File: src/rtl/ie_sequencer.sv
// Instruction-execution sequencer: walks one decoded instruction through memory read, ALU, memory write and stack beats.
// Latency: start->done 1 (nop), 2 (ALU/branch), 3 (load/store/push/pull), 4 (jsr/rts), 5 (rti/break) with mem_ready high.
// Backpressure: every memory beat holds its request until mem_ready; start is only taken while ready=1.
module ie_sequencer (
    input  logic       clk,
    input  logic       reset_n,
    input  logic       start,
    input  logic       is_load,
    input  logic       is_store,
    input  logic       is_branch,
    input  logic       is_jsr,
    input  logic       is_rts,
    input  logic       is_rti,
    input  logic       is_break,
    input  logic       is_stack_op,
    input  logic       is_nop,
    input  logic       stack_pull,
    input  logic       branch_taken,
    input  logic       mem_ready,
    output logic       ready,
    output logic       mem_rd_en,
    output logic       mem_wr_en,
    output logic       stack_push,
    output logic       stack_pop,
    output logic       alu_en,
    output logic       pc_load,
    output logic       done,
    output logic [2:0] state
);

    typedef enum logic [2:0] {
        IDLE   = 3'd0,
        MEM_RD = 3'd1,
        EXEC   = 3'd2,
        MEM_WR = 3'd3,
        STACK  = 3'd4,
        DONE   = 3'd5
    } state_t;

    state_t     state_q, state_d;
    logic [1:0] cnt_q, cnt_d;        // remaining stack beats
    logic       push_q, push_d;      // stack direction: 1=push, 0=pop
    logic       store_q, store_d;
    logic       branch_q, branch_d;
    logic       reload_q, reload_d;  // jsr/rts/rti/break always reload the PC
    logic       taken_q, taken_d;    // branch outcome captured in EXEC

    logic ready_q, ready_d;
    logic rd_q, rd_d;
    logic wr_q, wr_d;
    logic push_o_q, push_o_d;
    logic pop_o_q, pop_o_d;
    logic alu_q, alu_d;
    logic pc_q, pc_d;
    logic done_q, done_d;

    // Next-state, instruction latch and registered-output decode.
    // Outputs are decoded from the next state so they line up with the state they describe.
    always_comb begin
        state_d  = state_q;
        cnt_d    = cnt_q;
        push_d   = push_q;
        store_d  = store_q;
        branch_d = branch_q;
        reload_d = reload_q;
        taken_d  = taken_q;

        case (state_q)
            IDLE: begin
                if (start) begin
                    store_d  = is_store;
                    branch_d = is_branch;
                    reload_d = is_jsr | is_rts | is_rti | is_break;
                    taken_d  = 1'b0;
                    // Stack beat count and direction follow the same precedence.
                    if (is_break) begin
                        cnt_d = 2'd3; push_d = 1'b1;
                    end else if (is_rti) begin
                        cnt_d = 2'd3; push_d = 1'b0;
                    end else if (is_rts) begin
                        cnt_d = 2'd2; push_d = 1'b0;
                    end else if (is_jsr) begin
                        cnt_d = 2'd2; push_d = 1'b1;
                    end else if (is_stack_op) begin
                        cnt_d = 2'd1; push_d = ~stack_pull;
                    end else begin
                        cnt_d = 2'd0; push_d = 1'b0;
                    end
                    if (is_nop)       state_d = DONE;
                    else if (is_load) state_d = MEM_RD;
                    else              state_d = EXEC;
                end
            end
            MEM_RD: begin
                if (mem_ready) state_d = EXEC;
            end
            EXEC: begin
                taken_d = branch_q & branch_taken;
                if (store_q)            state_d = MEM_WR;
                else if (cnt_q != 2'd0) state_d = STACK;
                else                    state_d = DONE;
            end
            MEM_WR: begin
                if (mem_ready) state_d = (cnt_q != 2'd0) ? STACK : DONE;
            end
            STACK: begin
                if (mem_ready) begin
                    cnt_d = cnt_q - 2'd1;
                    if (cnt_q <= 2'd1) state_d = DONE;
                end
            end
            DONE:    state_d = IDLE;
            default: state_d = IDLE;
        endcase

        ready_d  = (state_d == IDLE);
        rd_d     = (state_d == MEM_RD) || ((state_d == STACK) && !push_d);
        wr_d     = (state_d == MEM_WR) || ((state_d == STACK) && push_d);
        push_o_d = (state_d == STACK) && push_d;
        pop_o_d  = (state_d == STACK) && !push_d;
        alu_d    = (state_d == EXEC);
        done_d   = (state_d == DONE);
        pc_d     = (state_d == DONE) && (reload_d || taken_d);
    end

    // State, latched instruction attributes and output registers.
    always_ff @(posedge clk or negedge reset_n) begin
        if (!reset_n) begin
            state_q  <= IDLE;
            cnt_q    <= 2'd0;
            push_q   <= 1'b0;
            store_q  <= 1'b0;
            branch_q <= 1'b0;
            reload_q <= 1'b0;
            taken_q  <= 1'b0;
            ready_q  <= 1'b1;
            rd_q     <= 1'b0;
            wr_q     <= 1'b0;
            push_o_q <= 1'b0;
            pop_o_q  <= 1'b0;
            alu_q    <= 1'b0;
            pc_q     <= 1'b0;
            done_q   <= 1'b0;
        end else begin
            state_q  <= state_d;
            cnt_q    <= cnt_d;
            push_q   <= push_d;
            store_q  <= store_d;
            branch_q <= branch_d;
            reload_q <= reload_d;
            taken_q  <= taken_d;
            ready_q  <= ready_d;
            rd_q     <= rd_d;
            wr_q     <= wr_d;
            push_o_q <= push_o_d;
            pop_o_q  <= pop_o_d;
            alu_q    <= alu_d;
            pc_q     <= pc_d;
            done_q   <= done_d;
        end
    end

    assign ready      = ready_q;
    assign mem_rd_en  = rd_q;
    assign mem_wr_en  = wr_q;
    assign stack_push = push_o_q;
    assign stack_pop  = pop_o_q;
    assign alu_en     = alu_q;
    assign pc_load    = pc_q;
    assign done       = done_q;
    assign state      = state_q;

endmodule

File: config.mk
export PLATFORM = asap7
export DESIGN_NAME = ie_sequencer
export DESIGN_NICKNAME = d
export VERILOG_FILES = /design/src/rtl/ie_sequencer.sv
export SDC_FILE = /design/constraint.sdc
export NUM_CORES = 1
export LEC_CHECK = 0
export ABC_AREA = 1
export BUFFER_PORTS_ARGS = -buffer_cell BUFx2_ASAP7_75t_R
export CAP_MARGIN = 30
export CORE_UTILIZATION = 49
export CORNER = TC
export DETAILED_ROUTE_END_ITERATION = 12
export PLACE_DENSITY = 0.84
export SYNTH_ARGS = -nofsm -noshare
export SYNTH_HDL_FRONTEND = slang
export SYNTH_SLANG_ARGS = --single-unit
File: constraint.sdc
# times in ps, capacitances in fF
create_clock -name clk -period 250 [get_ports clk]
set_input_delay 50 -clock clk [delete_from_list [all_inputs] [get_ports clk]]
set_output_delay 50 -clock clk [all_outputs]
set_load 0.5 [all_outputs]
After elaboration in Yosys (flattened, before gate mapping)

Index checks and enable logic that the tools add are counted.

Register bits after elaboration: 18
Memories kept: 0
Logic and storage cells: 75
Output and inout bits: 11
Bits in latches: 0
Input port bits: 15
Bits in writable memories: 0
Memory bits (read-only): 0

Reduce and logical (&&, ||, !) cells: 13
Shift operators: 0
$mul: 0
Bitwise gates (word level): 5
Magnitude comparators: 1
Add/subtract/negate cells: 1
Divide/modulo/power cells: 0
Equal/unequal tests: 11
Multiplexer cells: 29

Operators with widths:

| cell                | count |
|---|---|
| $mux 3              | 7 |
| $pmux 3 s5          | 1 |
| $mux 2              | 7 |
| $eq 3x2->1 const B  | 4 |
| $mux 1              | 12 |
| $eq 3x3->1 const B  | 3 |
| $eq 3x1->1 const B  | 2 |
| $logic_not 3->1     | 2 |
| $ne 2x2->1 const B  | 2 |
| $pmux 2 s2          | 1 |
| $reduce_bool 2->1   | 2 |
| $logic_and 1x1->1   | 3 |
| $logic_or 1x1->1    | 3 |
| $or 1x1->1          | 3 |
| $reduce_and 3->1    | 1 |
| $le 2x1->1 const B  | 1 |
| $pmux 1 s2          | 1 |
| $reduce_and 2->1    | 1 |
| $sub 2x1->2 const B | 1 |
| $and 1x1->1         | 1 |
| $logic_not 1->1     | 1 |
| $not 1->1           | 1 |

Longest topological paths before layout

Gate-level depths: netlist of run 1.

Word-level depth: 11
Gate-level depth with buffers: 9
Depth with buffers taken out: 9

Least setup slack after synthesis of run 1

OpenSTA, ideal clock, no wires.

Path kind: register -> register
Start point: register state_q[2] (netlist: state[2])
End point: register rd_q (netlist: mem_rd_en)
Arrival time: 243.8 ps
Required time: 225.8 ps
Clock period less this slack: 268.0 ps
Setup slack: -18.0 ps
Cell stages (with the launch flop): 9
Cells stage by stage: DFFASRHQNx1 NAND2x1 NOR2x2 BUFx6f NAND2x1 NAND2x1 NOR3x1 NAND3x2 OAI21x1

Longest elaborated chain between the ends: 6

RTL lines:

| element                  | RTL line | RTL |
|---|---|---|
| start: declaration       | 40       | `state_t state_q, state_d;` |
| start signal: assignment | 145      | `state_q <= state_d;` |
| $mux 3                   | 109      | `if (cnt_q <= 2'd1) state_d = DONE;` |
| $mux 3                   | 107      | `if (mem_ready) begin` |
| $pmux 3 s5               | 68       | `case (state_q)` |
| $eq 3x3->1               | 117      | `rd_d = (state_d == MEM_RD) \|\| ((state_d == STACK) && !push_d);` |
| $logic_and 1x1->1        | 117      |  |
| $logic_or 1x1->1 *       | 117      |  |
| net rd_d                 | 49       | `logic rd_q, rd_d;` |
| end signal: assignment   | 153      | `rd_q <= rd_d;` |
| end: declaration         | 49       |  |

Mark *: on every way through the listed nets, which the timed path passes. The rest lies on a longest branch.
A chain may end at the register's enable or synchronous reset.

Worst setup path after layout of run 1

Start point: register state_q[0] (netlist: state[0])
End point: register rd_q (netlist: mem_rd_en)

Same word-level chain as after synthesis.

==> flow_summary_export.csv, run 1 <==
group,metric,value,unit
outcome,outcome,"complete, but fails checks",
outcome,violations,"negative setup slack",
logic_synthesis,syn_area_per_cell,0.139,sq um
place,post-place-ws,-5.25,ps
logic_synthesis,yosysSeqAreaShare,0.420,
floorplanning,die_y,7.76,um
cells_and_area,fin_util,0.679,
sta,fin_setup_tns,-16.1,ps
sta,rsz0062_at_grt,"yes",
logic_synthesis,postSynthCellCount,117,
power_and_ir_drop,max-vdd-ir-drop,14.9,mV
floorplanning,io_pins,26,
clock_tree,cts.sinks,18,
worst_setup_path,crit_path_end_kind,"flip-flop",
sta,maxSlewHeadroom,0.751,
grt,grt_pass1_wl,484,um
floorplanning,start_util,0.500,
worst_setup_path,startpoint_type,"flip-flop",
place,place_congestion,0.476,
grt,grt_max_degree,19,
drt,wl_per_cell,1.23,um
clock_tree,clk_pin_slew,30,ps
floorplanning,row_count,21,
logic_synthesis,synthTopCellsByArea,"DFFASRHQNx1, INVx1, NOR2x1",
sta,period_minus_slack,253,ps
place,port_buffers,25,
sta,worstMarginPinSlew,79.7,ps
place,placed_area,21.1,sq um
floorplanning,die_w,7.76,um
logic_synthesis,synth.distinct_cells,30,
clock_tree,cts_tree,"built",
worst_setup_path,reg2reg_setup_slack,-3,ps
power_and_ir_drop,power.density,26000,nW/um^2
drt,drc_errors,0,
drt,drt_iter0_drc,19,
clock_tree,ctsHoldBuffers,0,
flow_run,cap_viol_max_count,0,
hold_path,hp-class,"in -> async",
logic_synthesis,synth-seq-cells,18,
sta,whs,7.83,ps
floorplanning,die_area,60.2,sq um
logic_synthesis,yosysWarnings,1,
grt,grt_pass1_vias,1189,
sta,fmax,3.95,GHz
drt,drt_wl_total,271,um
grt,grt_usage,0.0629,
logic_synthesis,synth_top_area_frac,0.420,
cells_and_area,stdcell_area,22.0,sq um
drt,drt-pass1-iter-count,2,
floorplanning,core-area,32.5,sq um
cells_and_area,final_nets,194,
drt,antenna_left,0,
worst_setup_path,required,280,ps
sta,final-hold-violation-count,0,
sta,final-setup-viol-count,7,
cells_and_area,n_fill_cell,162,
clock_tree,cts_buffers,3,
grt,grt_overflow,0,
cells_and_area,drive_gt1_frac,0.404,
logic_synthesis,synth_top_cell_by_area,"DFFASRHQNx1",
worst_setup_path,path_max_fanout,6,
cells_and_area,num_antenna_cells,0,
clock_tree,cts-root-buf,"BUFx2",
clock_tree,clkLatencyLatePin,44,ps
cells_and_area,area_growth,35.7,%
sta,slew_viol_final,0,
worst_setup_path,worstPathArrival,283,ps
sta,finClkSkew,3.55,ps
power_and_ir_drop,p_leak,0.0154,uW
clock_tree,cts_buffer_depth,2,
clock_tree,h-tree-depth,1,
place,dp_hpwl,229,um
logic_synthesis,ys_async_sr_fraction,1.00,
logic_synthesis,netlist_area,16.2,sq um
sta,min_period_over_period,1.01,
sta,setup_ws,-3.45,ps
worst_setup_path,crit_type,"reg -> reg",
drt,vias,1117,
drt,viasPerCell,5.08,
logic_synthesis,yosys_most_used_dff,"DFFASRHQNx1",
## final timing paths
check / startpoint / to / depth (start not counted)
min in group clk: is_store / store_q / 2
setup / recovery: state[0] / mem_rd_en / 7
setup reg to reg: state[0] / mem_rd_en / 7
hold reg to reg: taken_q / taken_q / 2
max in group asynchronous: reset_n / ready / 1
hold / removal: reset_n / done / 1
## per-stage QoR
step                      total power, uW  cells
after floorplan                       414    134
after global placement                499    212
after detailed placement              506    212
after CTS                             564    218
after global routing                  598    220
final                                 574    220
## flip-flops by register name (all words and copies together) (netlist names)
register / cells
mem_wr_en: 1
alu_en: 1
stack_push: 1
state: 3
taken_q: 1
stack_pop: 1
reload_q: 1
done: 1
pc_load: 1
cnt_q: 2
push_q: 1
branch_q: 1
ready: 1
store_q: 1
mem_rd_en: 1
## layout make-up
type,count,area [sq um],share of cell area
clock buffer,4,0.394,0.0179
inverter,29,1.41,0.0642
multi-input combinational,66,7.71,0.350
sequential,18,6.82,0.310
tap,42,1.22,0.0556
tie,18,0.787,0.0357
timing repair buffer,43,3.69,0.167
## kinds of logic after synthesis
family                 after synthesis  share of synthesized area
other                                1                    0.00269
AOI/OAI and AO/OA                   21                      0.148
DFF                                 18                      0.420
and+or+nand+nor                     45                      0.323
buffers and inverters               32                      0.106
## synthesized netlist by cell type, types with 2 or more instances
cell type	number
OR3x1	2
INVx1	25
AOI22x1	2
NAND2x1	10
INVx2	2
OAI21x1	6
NOR2x2	5
NAND3x2	2
AO21x1	7
DFFASRHQNx1	18
NAND2x2	4
AND3x1	2
AND4x1	2
AND2x2	3
NOR2x1	11
AOI21x1	2
## placed cells by master (no fill, tap or decap), types with 6 or more instances in the layout
| master | instances |
|---|---|
| TIEHIx1 | 18 |
| OAI21x1 | 6 |
| DFFASRHQNx1 | 18 |
| NOR2x1 | 11 |
| BUFx2 | 28 |
| BUFx3 | 13 |
| NAND2x1 | 9 |
| INVx1 | 23 |
| AO21x1 | 7 |
## per-layer routing
metal	wire length, um	track usage
M2	90	0.123
M3	147	0.135
M4	20	0.0245
M5	12	0.0254
M6	0	0
M7	0	0
## timing repair
action / 4_1_cts / 5_1_grt
setup buffers: 2 / 2
pin swaps: 9 / 8
setup endpoints to repair: 7 / 10
gates resized for setup: 1 / 3
hold endpoints to repair: 0 / 0
## where the power goes
| group | leakage [uW] | switching [uW] | internal (uW) |
|---|---|---|---|
| clock network | 0.000443 | 25.4 | 25.8 |
| registers | 0.00295 | 25.5 | 132 |
| logic | 0.0120 | 198 | 167 |
## critical path, cell delays in order, from the launching register on
cell and delay [ps]:
DFFASRHQNx1 84, NAND2x1 31, NOR2x2 24, INVx2 13, OAI22x1 16, NOR2x2 32, NAND3x2 21, OAI21x1 15
Note: power is estimated with default switching activity, not from simulation.
==> run 2: changes to the inputs <==
CORE_UTILIZATION = 30   (was 49)
PLACE_DENSITY = 0.6   (was 0.84)
==> flow_summary_export.csv, run 2 (synthesis results as in run 1) <==
group,metric,value,unit
cells_and_area,fin_cells,232,
grt,grt_pass1_wl,480,um
drt,wl_m4,18,um
grt,grt_overflow,0,
floorplanning,row_count,26,
grt,grt_pass1_vias,1073,
sta,slew_viol_final,0,
power_and_ir_drop,max-vdd-ir-drop,4.86,mV
worst_setup_path,path_max_fanout,6,
drt,vias,1090,
place,post-place-ws,-6.57,ps
floorplanning,io_pins,26,
worst_setup_path,required,278,ps
worst_setup_path,crit_type,"reg -> reg",
sta,final-setup-viol-count,1,
drt,drt_iter0_drc,19,
drt,wl_per_cell,1.22,um
sta,finClkSkew,3.38,ps
drt,drc_errors,0,
place,port_buffers,25,
sta,setup_ws,-1.00,ps
worst_setup_path,worstPathArrival,279,ps
clock_tree,cts_buffer_depth,2,
worst_setup_path,crit_path_end_kind,"flip-flop",
floorplanning,die_w,9.36,um
floorplanning,die_y,9.36,um
cells_and_area,n_fill_cell,286,
place,placed_area,21.5,sq um
worst_setup_path,startpoint_type,"flip-flop",
drt,dr_wl_m3,134,um
place,place_congestion,0.502,
sta,min_period_over_period,1.00,
power_and_ir_drop,power.density,26100,nW/um^2
drt,viasPerCell,4.70,
sta,fmax,3.98,GHz
grt,grt_max_degree,19,
drt,drt_wl_total,283,um
sta,fin_setup_tns,-1.00,ps
outcome,violations,"negative setup slack",
cells_and_area,drive_gt1_frac,0.422,
clock_tree,cts.sinks,18,
cells_and_area,final_cell_mix,"BUFx2, INVx1, DFFASRHQNx1, TIEHIx1, BUFx3",
cells_and_area,largest_reg_flops,3,
sta,rsz0062_at_grt,"yes",
sta,maxSlewHeadroom,0.742,
clock_tree,ctsHoldBuffers,0,
sta,period_minus_slack,251,ps
clock_tree,cts_buffers,3,
power_and_ir_drop,power.total,594,uW
drt,drt-pass1-iter-count,2,
grt,grt_usage,0.0431,
floorplanning,start_util,0.317,
clock_tree,h-tree-depth,1,
cells_and_area,area_growth,39.8,%
clock_tree,cts_tree,"built",
drt,wl_m2,103,um
flow_run,cap_viol_max_count,0,
cells_and_area,final_common_cell,"BUFx2",
floorplanning,die_area,87.6,sq um
place,post-place-cells,223,
drt,antenna_left,0,
hold_path,hp-class,"in -> async",
sta,final-hold-violation-count,0,
clock_tree,clkLatencyLatePin,45,ps
clock_tree,cts-root-buf,"BUFx2",
cells_and_area,num_antenna_cells,0,
clock_tree,clk_pin_slew,32,ps
floorplanning,core-area,51.2,sq um
sta,worstMarginPinSlew,82.7,ps
cells_and_area,final_nets,196,
cells_and_area,stdcell_area,22.7,sq um
power_and_ir_drop,p_leak,0.0159,uW
place,dp_hpwl,233,um
outcome,outcome,"complete, but fails checks",
==> run 2: cell types whose count changed in the layout (fill, tap and decap cells not counted), sizes merged <==
cell,delta
BUF,+2
==> run 2: power by group <==
part / internal (uW) / switching [uW] / total [uW]
clock: 25.8 / 27.0 / 52.8
combinational: 182 / 204 / 386
sequential: 132 / 22.8 / 155
==> run 2: through the flow <==
| step | hold WS (ps) | util |
|---|---|---|
| 2_1_floorplan | 23.3 | - |
| 3_3_place_gp | 63.1 | 0.421 |
| 3_5_place_dp | 63.7 | 0.421 |
| 4_1_cts | 7.39 | 0.438 |
| 5_1_grt | 6.20 | 0.444 |
| 6_report | 5.83 | 0.444 |
==> run 2: path summary, 6_finish.rpt <==
path	endpoint	depth (start not counted)	slack, ps	from
max reg2reg	mem_wr_en	9	-1	state[0]
min in group clk	store_q	2	19	is_store
max in group asynchronous	ready	1	195	reset_n
max	mem_wr_en	9	-1	state[0]
min	pc_load	1	6	reset_n
min reg2reg	taken_q	2	65	taken_q
==> run 2: layout make-up <==
class / instances / area [sq um] / share of cell area
clock buffers: 4 / 0.394 / 0.0173
inverters: 29 / 1.41 / 0.0623
multi-input cells: 66 / 7.79 / 0.343
flip-flops and latches: 18 / 6.82 / 0.301
well taps: 52 / 1.52 / 0.0668
tie cells: 18 / 0.787 / 0.0347
repair buffers: 45 / 3.98 / 0.175
==> run 2: repair_timing <==
| action | in CTS | in global routing |
|---|---|---|
| pin swaps | 4 | 7 |
| resized for setup | 2 | 5 |
| setup endpoints to repair | 8 | 9 |
| setup buffers | 4 | 1 |
==> run 2: metal layers <==
layer / part of all wire / track usage / up-vias
M1: - / - / 461
M2: 0.36 / 0.0898 / 561
M3: 0.47 / 0.0821 / 46
M4: 0.064 / 0.00891 / 20
M5: 0.092 / 0.0313 / 2
M6: 0 / 0 / 0
M7: 0 / 0 / -
==> run 2: worst max-delay path, stage by stage, from the launching register on <==
cell	delay [ps]
DFFASRHQNx1	66
BUFx3	26
INVx3	10
NAND2x2	13
NOR2x1	17
NOR2x1	14
NOR2x1	17
NOR2x2	32
NAND3x2	22
OAI21x1	15
==> run 3: changes to the inputs <==
BUFFER_PORTS_ARGS = unset   (was -buffer_cell BUFx2_ASAP7_75t_R)
DONT_BUFFER_PORTS = 1   (was unset)
PLACE_DENSITY = 0.56   (was 0.6)
SKIP_CTS_REPAIR_TIMING = 1   (was unset)
==> flow_summary_export.csv, run 3 (synthesis results as in run 1) <==
group,metric,value,unit
clock_tree,clkLatencyLatePin,44,ps
drt,wl_per_cell,1.33,um
floorplanning,die_area,87.6,sq um
cells_and_area,largest_reg_flops,3,
drt,antenna_left,0,
floorplanning,core-area,51.2,sq um
sta,rsz0062_at_grt,"yes",
sta,fin_setup_tns,-5.62,ps
place,dp_hpwl,233,um
power_and_ir_drop,power.total,550,uW
worst_setup_path,reg2reg_setup_slack,-3,ps
hold_path,hp-class,"in -> reg",
clock_tree,clk_pin_slew,31,ps
grt,grt_max_degree,19,
clock_tree,cts_buffers,3,
power_and_ir_drop,p_leak,0.0137,uW
floorplanning,io_pins,26,
sta,min_period_over_period,1.01,
drt,drt_iter0_drc,19,
sta,final-setup-viol-count,3,
drt,vias,1029,
worst_setup_path,path_max_fanout,4,
power_and_ir_drop,power.density,26600,nW/um^2
drt,drt-pass1-iter-count,2,
clock_tree,h-tree-depth,1,
cells_and_area,regArea,6.82,sq um
hold_path,hold_path.startpoint,"is_branch",
flow_run,cap_viol_max_count,0,
cells_and_area,final_common_cell,"INVx1",
grt,grt_overflow,0,
cells_and_area,final_nets,171,
worst_setup_path,crit_path_end_kind,"flip-flop",
clock_tree,cts-root-buf,"BUFx2",
grt,grt_usage,0.0429,
sta,maxSlewHeadroom,0.754,
place,port_buffers,0,
cells_and_area,drive_gt1_frac,0.316,
worst_setup_path,worstPathArrival,280,ps
sta,slew_viol_final,0,
sta,setup_ws,-2.71,ps
cells_and_area,fin_util,0.405,
worst_setup_path,critPathLaunch,"state[0]",
worst_setup_path,reg2reg_depth,7,
floorplanning,start_util,0.317,
drt,drt_wl_total,275,um
worst_setup_path,required,277,ps
sta,final-hold-violation-count,0,
sta,worstMarginPinSlew,78.8,ps
cells_and_area,multiInputGateArea,7.71,sq um
clock_tree,cts_tree,"built",
power_and_ir_drop,max-vdd-ir-drop,4.68,mV
worst_setup_path,r2r-start,"state[0]",
sta,finClkSkew,3.47,ps
drt,drc_errors,0,
cells_and_area,final_cell_mix,"INVx1, DFFASRHQNx1, TIEHIx1",
place,place_congestion,0.500,
worst_setup_path,crit_type,"reg -> reg",
cells_and_area,num_antenna_cells,0,
hold_path,hold_depth,1,
outcome,violations,"negative setup slack",
cells_and_area,area_growth,27.5,%
worst_setup_path,startpoint_type,"flip-flop",
sta,period_minus_slack,253,ps
floorplanning,die_w,9.36,um
clock_tree,cts_buffer_depth,2,
grt,grt_pass1_vias,1076,
floorplanning,die_y,9.36,um
grt,grt_pass1_wl,475,um
outcome,outcome,"complete, but fails checks",
clock_tree,cts.sinks,18,
sta,fmax,3.96,GHz
floorplanning,row_count,26,
cells_and_area,n_fill_cell,287,
drt,viasPerCell,4.97,
-- run 3: layer usage --
layer / routed length, um / GRT usage / up-vias
M1: - / - / 411
M5: 22 / 0.0289 / 0
M2: 101 / 0.0876 / 556
M3: 135 / 0.0824 / 41
M4: 17 / 0.0117 / 21
M6: 0 / 0 / 0
M7: 0 / 0 / -
-- run 3: final timing paths --
path / to
worst max-delay path: pc_load
worst min-delay path: branch_q
worst max register to register: pc_load
worst min register to register: taken_q
max in group asynchronous: ready
min in group asynchronous: mem_rd_en
-- run 3: area by class of cell --
| class | instances | area share |
|---|---|---|
| tie cells | 18 | 0.0380 |
| clock buffers | 4 | 0.0190 |
| repair buffers | 20 | 0.0979 |
| multi-input cells | 66 | 0.373 |
| inverters | 29 | 0.0697 |
| well taps | 52 | 0.0732 |
| flip-flops and latches | 18 | 0.330 |
-- run 3: stage by stage --
stage / setup slack (ps) / hold slack [ps] / instances / cell area [sq um]
final: -2.71 / 4.44 / 207 / 20.7
after global routing: -12.1 / 0.556 / 207 / 20.7
after global placement: -2.13 / 25.6 / 200 / 20.0
after detailed placement: -5.07 / 25.8 / 200 / 20.0
after floorplan: -14.7 / 23.3 / 134 / 17.1
after CTS: -6.96 / -30.9 / 204 / 20.4
-- run 3: power breakdown --
part / switching, uW / leakage [uW] / total [uW] / internal (uW)
clock: 25.4 / 0.000443 / 51.1 / 25.8
sequential: 25.0 / 0.00295 / 157 / 132
combinational: 193 / 0.0103 / 341 / 149
-- run 3: critical path, stage by stage, from the launching register on --
cell and delay, ps:
DFFASRHQNx1 84, NAND2x1 29, NOR2x2 22, BUFx3 24, OR3x1 32, OAI21x1 15
NOR2x2 17, NOR3x2 11
